## src/rtl/muldiv_unit.sv

```systemverilog
// muldiv_unit: iterative RV32M multiply/divide unit.
// Fixed 33-cycle latency from accepted start to done pulse.
module muldiv_unit #(
  parameter int DataWidth = 32
) (
  input  logic                 clk,
  input  logic                 rst,
  input  logic                 start,
  input  logic [2:0]           func,
  input  logic [DataWidth-1:0] op1,
  input  logic [DataWidth-1:0] op2,
  output logic                 busy,
  output logic                 done,
  output logic [DataWidth-1:0] result
);

  localparam int W = DataWidth;

  localparam logic [2:0] F_MUL    = 3'd0;
  localparam logic [2:0] F_MULH   = 3'd1;
  localparam logic [2:0] F_MULHSU = 3'd2;
  localparam logic [2:0] F_MULHU  = 3'd3;
  localparam logic [2:0] F_DIV    = 3'd4;
  localparam logic [2:0] F_DIVU   = 3'd5;
  localparam logic [2:0] F_REM    = 3'd6;
  localparam logic [2:0] F_REMU   = 3'd7;

  localparam logic [W-1:0] MIN_NEG = {1'b1, {(W-1){1'b0}}};
  localparam logic [W-1:0] ALL_ONE = {W{1'b1}};

  typedef enum logic [1:0] {
    IDLE,
    CALC,
    DONE
  } state_t;

  state_t state;
  state_t state_nxt;

  logic [2:0]     fn;
  logic [W-1:0]   ma;
  logic [W-1:0]   mb;
  logic [2*W-1:0] acc;
  logic [W:0]     rem;
  logic [W-1:0]   quo;
  logic           neg_q;
  logic           neg_r;
  logic           divz;
  logic           ovf;
  logic [5:0]     cnt;

  logic           accept;
  logic           last;
  logic           sa_in;
  logic           sb_in;
  logic           na_in;
  logic           nb_in;
  logic [W-1:0]   ma_in;
  logic [W-1:0]   mb_in;

  logic [W:0]     psum;
  logic [2*W-1:0] acc_nxt;
  logic [W+1:0]   dsub;
  logic           ge;
  logic [W:0]     rem_nxt;
  logic [W-1:0]   quo_nxt;
  logic [2*W-1:0] prod;
  logic [W-1:0]   q_fix;
  logic [W-1:0]   r_fix;
  logic [W-1:0]   res_nxt;

  assign accept = start && (state != CALC);
  assign last   = (state == CALC) && (cnt == 6'd1);

  // Operand signedness per funct3 and magnitude conversion at latch time.
  always_comb begin
    sa_in = 1'b0;
    sb_in = 1'b0;
    unique case (func)
      F_MUL, F_MULH,
      F_DIV, F_REM: begin
        sa_in = 1'b1;
        sb_in = 1'b1;
      end
      F_MULHSU: sa_in = 1'b1;
      default: begin
        sa_in = 1'b0;
        sb_in = 1'b0;
      end
    endcase
    na_in = sa_in & op1[W-1];
    nb_in = sb_in & op2[W-1];
    ma_in = na_in ? -op1 : op1;
    mb_in = nb_in ? -op2 : op2;
  end

  // One shift-add and one restoring-divide step per cycle.
  always_comb begin
    psum    = {1'b0, acc[2*W-1:W]}
            + (acc[0] ? {1'b0, ma} : '0);
    acc_nxt = {psum, acc[W-1:1]};
    dsub    = {rem, quo[W-1]} - {2'b00, mb};
    ge      = ~dsub[W+1];
    rem_nxt = ge ? dsub[W:0]
                 : {rem[W-1:0], quo[W-1]};
    quo_nxt = {quo[W-2:0], ge};
  end

  // Sign fix-up and special-case overrides on the final step.
  // A zero divisor leaves the dividend as remainder on its own.
  always_comb begin
    prod    = neg_q ? -acc_nxt : acc_nxt;
    q_fix   = neg_q ? -quo_nxt : quo_nxt;
    r_fix   = neg_r ? -rem_nxt[W-1:0]
                    : rem_nxt[W-1:0];
    res_nxt = '0;
    unique case (fn)
      F_MUL:
        res_nxt = prod[W-1:0];
      F_MULH, F_MULHSU, F_MULHU:
        res_nxt = prod[2*W-1:W];
      F_DIV, F_DIVU: begin
        if (divz)
          res_nxt = ALL_ONE;
        else if (ovf)
          res_nxt = MIN_NEG;
        else
          res_nxt = q_fix;
      end
      F_REM, F_REMU: begin
        if (ovf && !divz)
          res_nxt = '0;
        else
          res_nxt = r_fix;
      end
      default: res_nxt = '0;
    endcase
  end

  // State register.
  always_ff @(posedge clk) begin
    if (rst)
      state <= IDLE;
    else
      state <= state_nxt;
  end

  // Next-state and status outputs.
  always_comb begin
    state_nxt = state;
    busy      = 1'b0;
    done      = 1'b0;
    unique case (state)
      IDLE: begin
        state_nxt = start ? CALC : IDLE;
      end
      CALC: begin
        busy = 1'b1;
        if (cnt == 6'd1)
          state_nxt = DONE;
      end
      DONE: begin
        done      = 1'b1;
        state_nxt = start ? CALC : IDLE;
      end
      default: state_nxt = IDLE;
    endcase
  end

  // Operand latch, iteration registers and result register.
  always_ff @(posedge clk) begin
    if (rst) begin
      fn     <= '0;
      ma     <= '0;
      mb     <= '0;
      acc    <= '0;
      rem    <= '0;
      quo    <= '0;
      neg_q  <= 1'b0;
      neg_r  <= 1'b0;
      divz   <= 1'b0;
      ovf    <= 1'b0;
      cnt    <= '0;
      result <= '0;
    end else if (accept) begin
      fn    <= func;
      ma    <= ma_in;
      mb    <= mb_in;
      acc   <= {{W{1'b0}}, mb_in};
      rem   <= '0;
      quo   <= ma_in;
      neg_q <= na_in ^ nb_in;
      neg_r <= na_in;
      divz  <= (op2 == '0);
      ovf   <= sa_in && sb_in
            && (op1 == MIN_NEG)
            && (op2 == ALL_ONE);
      cnt   <= 6'd32;
    end else if (state == CALC) begin
      cnt <= cnt - 6'd1;
      acc <= acc_nxt;
      rem <= rem_nxt;
      quo <= quo_nxt;
      if (last)
        result <= res_nxt;
    end
  end

endmodule

```

## config.mk

```make
export PLATFORM = ihp-sg13g2
export DESIGN_NAME = muldiv_unit
export DESIGN_NICKNAME = d
export VERILOG_FILES = /design/src/rtl/muldiv_unit.sv
export SDC_FILE = /design/constraint.sdc
export NUM_CORES = 1
export LEC_CHECK = 0
export BUFFER_PORTS_ARGS = -buffer_cell sg13g2_buf_2
export CAP_MARGIN = 20
export CORE_UTILIZATION = 60
export DETAILED_ROUTE_END_ITERATION = 10
export PLACE_DENSITY = 0.77
export SLEW_MARGIN = 20
export SYNTH_ARGS = -nofsm -noshare
export SYNTH_HDL_FRONTEND = slang
export SYNTH_SLANG_ARGS = --single-unit
```

## constraint.sdc

```tcl
create_clock -name clk -period 7.2 [get_ports clk]
set_clock_uncertainty 0.2 [all_clocks]
set_input_delay 0.36 -clock clk [delete_from_list [all_inputs] [get_ports clk]]
set_output_delay 0.36 -clock clk [all_outputs]
set_load 0.005 [all_outputs]
```

### Word level (Yosys, flattened, before mapping)

Index checks and enable logic that the tools add are counted.

* bits in read-only memories: 0
* register bits after elaboration: 240
* output and inout bits: 34
* bits in latches: 0
* memories kept: 0
* RAM bits: 0

* eq/ne operators: 18
* bitwise logic cells: 5
* shift operators: 0
* div/mod/pow operators: 0
* $mul: 0
* muxes and demuxes: 24
* order comparisons: 0
* reductions and logical operators: 20
* add/sub/neg operators: 8

Operators with widths (number)
* $mux 32: 12
* $neg 32->32: 4
* $pmux 32 s4: 1
* $eq 32x32->1 const B: 2
* $mux 64: 1
* $neg 64->64: 1
* $sub 34x32->34: 1
* $add 32x32->33: 1
* $mux 33: 1
* $logic_not 32->1: 1
* $eq 3x3->1 const B: 6
* $mux 6: 2
* $eq 3x2->1 const B: 3
* $reduce_or 2->1: 4
* $eq 3x1->1 const B: 2
* $eq 6x1->1 const B: 1
* $logic_and 1x1->1: 6
* $logic_not 3->1: 2
* $sub 6x1->6 const B: 1
* $mux 1: 5
* $reduce_or 5->1: 1
* $ne 2x1->1 const B: 2
* $pmux 2 s2: 1
* $reduce_or 4->1: 1
* 11 further kinds: 13

### Longest topological paths before layout

Gate-level depths: netlist of the first run.

* depth after elaboration: 7
* gate-level depth with buffers: 25

### Worst setup path before layout of the first run

OpenSTA, ideal clock, no wires.

* path kind: flip-flop to flip-flop
* start point: register rem[10]
* end point: register result[31]
* buffers on the path: 8
* cell stages (with the launch flop): 25
* slack: 3.891 ns
* data required time: 6.864 ns
* period minus slack after synthesis: 3.309 ns
* library setup time: 0.136 ns
* data arrival time: 2.973 ns
* path through: dfrbpq_1 -> buf_4 -> nor2b_2 -> nor4_1 -> a221oi_1 -> o21ai_1 -> a221oi_1 -> buf_2 -> o21ai_1 -> buf_4 -> mux2_1 -> buf_4 -> a221oi_1 -> xnor2_1 -> nand3b_1 -> buf_4 -> nor4_1 -> buf_4 -> and4_1 -> buf_2 -> and4_1 -> buf_1 -> a21oi_1 -> nor4_1 -> nand4_1

* longest elaborated chain between the ends: 7

Ends and longest elaborated chain
* start: declaration: RTL line 44 `logic [W:0] rem;`
* start signal: assignment: RTL line 202 `rem <= rem_nxt;`
* $sub 34x32->34: RTL line 102 `dsub = {rem, quo[W-1]} - {2'b00, mb};`
* $not 1->1: RTL line 103 `ge = ~dsub[W+1];`
* $neg 32->32: RTL line 113 `q_fix = neg_q ? -quo_nxt : quo_nxt;`
* $mux 32: RTL line 113
* $mux 32: RTL line 125 `else if (ovf)`
* $mux 32: RTL line 123 `if (divz)`
* $pmux 32 s4 (*): RTL line 117 `unique case (fn)`
* end signal: assignment: RTL line 205 `result <= res_nxt;`
* end: declaration: RTL line 14 `output logic [DataWidth-1:0] result`

Mark *: on every way between the ends. The rest lies on a longest branch, timed or not.
A chain may end at the register's enable or synchronous reset.

### Final worst setup path of the first run

* start point: register mb[11]
* end point: register result[31]

* longest elaborated chain between the ends: 7

Ends and longest elaborated chain
* start: declaration: RTL line 42 `logic [W-1:0] mb;`
* start signal: assignment: RTL line 188 `mb <= mb_in;`
* $sub 34x32->34 (*): RTL line 102
* $not 1->1: RTL line 103
* $neg 32->32: RTL line 113
* $mux 32: RTL line 113
* $mux 32: RTL line 125
* $mux 32: RTL line 123
* $pmux 32 s4 (*): RTL line 117

Marked as above.

==> qor.txt, run 1 <==
maximum vdd drop -> 0.00355 V
# Taps -> 0
CP cell instances -> buf_1, nor2b_2, nor4_1, a221oi_1, o21ai_1, a221oi_1, o21ai_1, mux2_1, buf_1, a221oi_1, xnor2_1, nand3b_1, nor4_1, and4_1, and4_1, a21oi_1, nor4_1, nand4_1
Final Hold Fails -> 0
crit share post-route -> 66.3%
mapped cell area -> 39600 µm²
Critical Path RT -> 7.18 ns
Final Setup Violations -> 0
Post-Syn Instances -> 3250
count leader, synth -> nor2_1
Relative slew margins -> 68.3%
final RePlAce weighted congestion -> 0.538
register area share after synthesis -> 29.7%
Max Fclk -> 0.210 GHz
share of cells above drive strength 1 -> 4.72%
synth top area cells -> dfrbpq_1 (30%), a21oi_1 (9.3%), nor2_1 (8.8%)
slowest stage cell, crit path -> nor4_1
Area Growth Syn to Fin -> 6.80%
post-synthesis cell type count -> 36
DRC Markers -> 0
Worst-Skew Late Latency -> 0.32 ns
post-route ant nets -> 0
vias in the first global route -> 21298
biggest area consumer among synthesized cells -> dfrbpq_1
Leak -> 1.59 µW
Fillers -> 3491
Initial Util -> 61.0%
CP max stage delay -> 0.71 ns
CTS Sinks -> 240
Crit path buffers/inverters -> 2
pins over their fanout limit -> 0
CP startpoint kind -> flop
fin area -> 42300 µm²
placed instance area -> 40600 µm²
Reg clk slew, reported paths -> 0.03 ns
Vias per Instance -> 6.56
H-tree lvl count -> 3
drt total wl -> 94800 µm
critical path class -> flop to flop
register bit total from synthesis -> 240
Hold/Removal Path Class -> primary input to flop
antenna diode count -> 0
Tightest Pin Transition -> 0.795 ns
via count -> 22534
hold path start -> func[1]
Avg Cell Area, Syn -> 12.2 µm²
# nets final -> 3504
RSZ-0062 raised after global routing -> false
Top FF cell, synth -> dfrbpq_1
die area -> 85200 µm²
Rows -> 67
area share of the largest cell type after synthesis -> 29.7%
initial antenna violation count -> 0
Synth top cells by count -> nor2_1 (479), a21oi_1 (405), buf_1 (386)
critical path's top delay family -> simple AND/OR/NAND/NOR gates
post-route setup TNS -> 0 ns
status -> completed
Multi-input gate area -> 23800 µm²
maximum clock path buffer count -> 3
TritonCTS buffer count -> 39
pin count of the biggest net entering global routing -> 9
Initial DRC Count -> 1955
first-pass GRT wire length -> 145000 µm
core region area -> 64900 µm²
storage element area -> 11800 µm²
total gr overflow -> 0
max-slew violations -> 0
crit-path max FO -> 8
Crit. Startpoint -> mb[11]
post-layout min period -> 4.77 ns
Die H -> 292 µm
CTS tree -> built
GRT Util Overall -> 14.3%
worst flop-to-flop path startpoint -> mb[11]
Root Buffer -> buf_8
I/O Buffers -> 103
CP arrival -> 4.76 ns
TritonRoute pass-1 iters -> 7
io pins -> 104
Die X-Extent -> 292 µm
placed wire-length estimate -> 78200 µm
Critical Path End Type -> flop
YS warnings -> 1
P per Cell Area -> 109 nW/µm²
Wirelength per Cell -> 27.6 µm
maxcap violations -> 0
-- final timing paths --
path	end	depth (start not counted)	slack, ns
worst min-delay path	fn[1]	3	0.04
worst max-delay path	result[31]	18	2.43
worst min register to register	cnt[2]	2	0.12
worst max register to register	result[31]	18	2.43
-- what timing repair did --
action / CTS / global route
setup buffers: 0 / 0
hold buffers: 1 / 0
endpoints found under the hold margin: 1 / 0
gates resized for setup: 0 / 0
-- cell families (layout without fill, tap and decap cells) --
kind of cell    Yosys count  after routing  synth area share, %
compound gates          783            783                 19.5
other cells               1            240               0.0183
mux                      10             10                0.458
xor+xnor                288            288                 10.6
simple gates           1378           1378                 29.7
buf+inv                 550            495                 10.1
flops                   240            240                 29.7
-- through the flow --
| step | hold WS, ns | worst slack [ns] | power, µW | util, % | std cells |
|---|---|---|---|---|---|
| 4_1_cts | 0.0102 | 2.53 | 4570 | 65.1 | 3434 |
| 3_3_place_gp | 0.0998 | 2.77 | 3390 | 62.5 | 3392 |
| 5_1_grt | 0.0139 | 2.13 | 4790 | 65.1 | 3434 |
| 2_1_floorplan | 0.0834 | 3.89 | 3100 | - | 3489 |
| 6_report | 0.0421 | 2.43 | 4610 | 65.1 | 3434 |
| 3_5_place_dp | 0.113 | 2.55 | 3420 | 62.5 | 3392 |
-- registers in the layout, indices dropped and copies added (netlist names) --
| signal | cells |
|---|---|
| ma | 32 |
| result | 32 |
| state | 2 |
| acc | 64 |
| cnt | 6 |
| rem | 33 |
| ovf | 1 |
| mb | 32 |
| neg_r | 1 |
| fn | 3 |
| neg_q | 1 |
| quo | 32 |
| divz | 1 |
-- worst min-delay path: cells and delay by family --
| kind | cells | cell delay, ns |
|---|---|---|
| simple gates | 1 | 0.04 |
| buf+inv | 1 | 0.07 |
| compound gates | 1 | 0.05 |
-- where the power goes --
group          internal [µW]  switching, µW
registers               1920           88.6
clock network            737            427
logic                    512            925
-- layer usage --
layer | track usage [%] | vias to the layer above | wire length (µm)
Metal1 | - | 11129 | -
Metal2 | 33.5 | 10281 | 44100
Metal3 | 24.0 | 1094 | 44200
Metal4 | 0.442 | 30 | 5850
Metal5 | 0.223 | - | 584
-- layout make-up --
cell class / instances / share of cell area (%)
repair buffers: 341 / 6.32
flip-flops and latches: 240 / 27.8
inverters: 113 / 1.46
tie cells: 240 / 4.12
clock buffers: 41 / 3.94
multi-input cells: 2459 / 56.4
-- cell usage in the layout (no fill, tap or decap), drive strengths merged --
cell type and count:
nor2 479, dfrbpq 240, or3 18, and2 57, nor4 51, o21ai 240, a22oi 26, inv 113
dlygate4sd3 1, nor2b 58, buf 381, nand2 315, and4 17, nor3 83, tiehi 240, xnor2 213
xor2 75, or4 14, nand2b 63, nand3b 15, and3 25, nand4 52, a221oi 80, mux2 10
or2 44, a21o 30, nand3 87, a21oi 407
(Power assumes the default switching activity.)
==> inputs of run 2 (changes only) <==
clock period = 4.4 ns   (was 7.2 ns; I/O delays follow)
==> run 2 against run 1 <==
Net effect:
- setup slack worse by 2.0 ns
- hold slack worse by 0.016 ns
- sequential share of layout area down 0.11 points
- combinational power up 62%
- critical path type unchanged
- largest cell class unchanged
- highest routed layer unchanged
==> qor.txt, run 2 (synthesis results as in run 1) <==
Initial Util -> 61.0%
cts repair resizes -> 0
critical path class -> flop to flop
core region area -> 64900 µm²
maximum clock path buffer count -> 3
Worst-Skew Late Latency -> 0.31 ns
maxcap violations -> 0
Leak -> 1.57 µW
initial antenna violation count -> 0
post-layout min period -> 4.02 ns
max reg flops -> 64
via count -> 22514
Hold/Removal Path Class -> primary input to flop
most frequent cells in the layout -> nor2_1 (479), a21oi_1 (405), nand2_1 (315)
CP cell instances -> nor2b_1, nor4_1, a221oi_1, o21ai_1, a221oi_1, o21ai_1, mux2_1, nand4_1, nor4_2, nand4_1, o21ai_1, xnor2_1, o21ai_1, nand2_1, a221oi_1, nor2_1
postcts setup bufs -> 0
most common cell after layout, fill and taps aside -> nor2_1
post-route ant nets -> 0
placed wire-length estimate -> 78400 µm
TritonRoute pass-1 iters -> 5
pin count of the biggest net entering global routing -> 9
post-route setup TNS -> 0 ns
I/O Buffers -> 103
Die X-Extent -> 292 µm
Area Growth Syn to Fin -> 7.22%
max-slew violations -> 0
slowest stage cell, crit path -> nand4_1
GRT Util Overall -> 14.3%
Die H -> 292 µm
Largest Register -> acc
placed instance area -> 40600 µm²
maximum vdd drop -> 0.00470 V
Relative slew margins -> 77.4%
crit-path max FO -> 8
Reg clk slew, reported paths -> 0.03 ns
CP startpoint kind -> flop
Initial DRC Count -> 1538
# Taps -> 0
RSZ-0062 raised after global routing -> false
Final Hold Fails -> 0
share of cells above drive strength 1 -> 4.73%
vias in the first global route -> 21223
TritonCTS buffer count -> 39
CP max stage delay -> 0.44 ns
first-pass GRT wire length -> 145000 µm
CTS Sinks -> 240
Max Fclk -> 0.249 GHz
Final Setup Violations -> 0
Rows -> 67
worst flop-to-flop path startpoint -> mb[10]
H-tree lvl count -> 3
hold path start -> op1[4]
status -> completed
crit share post-route -> 91.3%
P per Cell Area -> 177 nW/µm²
die area -> 85200 µm²
CTS tree -> built
Crit. Startpoint -> mb[10]
pins over their fanout limit -> 0
total gr overflow -> 0
Root Buffer -> buf_8
# nets final -> 3515
Critical Path RT -> 4.40 ns
fin area -> 42400 µm²
Critical Path End Type -> flop
Tightest Pin Transition -> 0.567 ns
biggest regs -> acc (64), rem (33)
Vias per Instance -> 6.54
drt total wl -> 94700 µm
antenna diode count -> 0
Crit path top cell by count -> o21ai_1
final RePlAce weighted congestion -> 0.553
DRC Markers -> 0
CP arrival -> 4.01 ns
io pins -> 104
Wirelength per Cell -> 27.5 µm
[run 2: final cells by class]
| class | instances | area [µm²] |
|---|---|---|
| Sequential cell | 240 | 11800 |
| Multi-Input combinational cell | 2459 | 23800 |
| Fill cell | 3522 | 22500 |
| Timing Repair Buffer | 352 | 2840 |
| Inverter | 113 | 617 |
| Tie cell | 240 | 1740 |
| Clock buffer | 41 | 1660 |
[run 2: what timing repair did]
action / CTS / global route
endpoints found under the hold margin: 14 / 0
endpoints found under the setup margin: 0 / 0
hold buffers: 10 / 0
[run 2: final timing paths]
kind	to	slack (ns)	cells after the start
max	result[27]	0.38	16
min	ma[4]	0.03	5
max reg2reg	result[27]	0.38	16
min reg2reg	acc[59]	0.12	2
[run 2: metal layers]
layer / GRT usage, % / up-vias / wire length, µm
Metal2: 33.6 / 10367 / 44300
Metal5: 0.401 / - / 885
Metal4: 0.447 / 31 / 5850
Metal1: - / 11159 / -
Metal3: 23.5 / 957 / 43600
[run 2: critical path: cells and delay by family (launching register included)]
family           cells  cell delay (ns)
multiplexers         1             0.25
XOR/XNOR             1             0.10
AND/OR/NAND/NOR      7             1.84
flip-flops           1             0.24
AO/OA/AOI/OAI        7             1.26
[run 2: where the power goes]
| group | switching (µW) | total [µW] | internal, µW |
|---|---|---|---|
| Sequential | 147 | 3290 | 3140 |
| Combinational | 1490 | 2340 | 850 |
| Clock | 683 | 1890 | 1210 |
[run 2: through the flow]
step	total power, µW	cells	util [%]	hold slack (ns)	worst slack [ns]
global placement	5520	3394	62.6	0.0941	0.653
finish	7520	3445	65.4	0.0265	0.381
detailed placement	5580	3394	62.6	0.108	0.537
CTS	7470	3445	65.4	0.00434	0.515
global route	7830	3445	65.4	0.0226	0.110
floorplan	5070	3489	-	0.0834	1.09
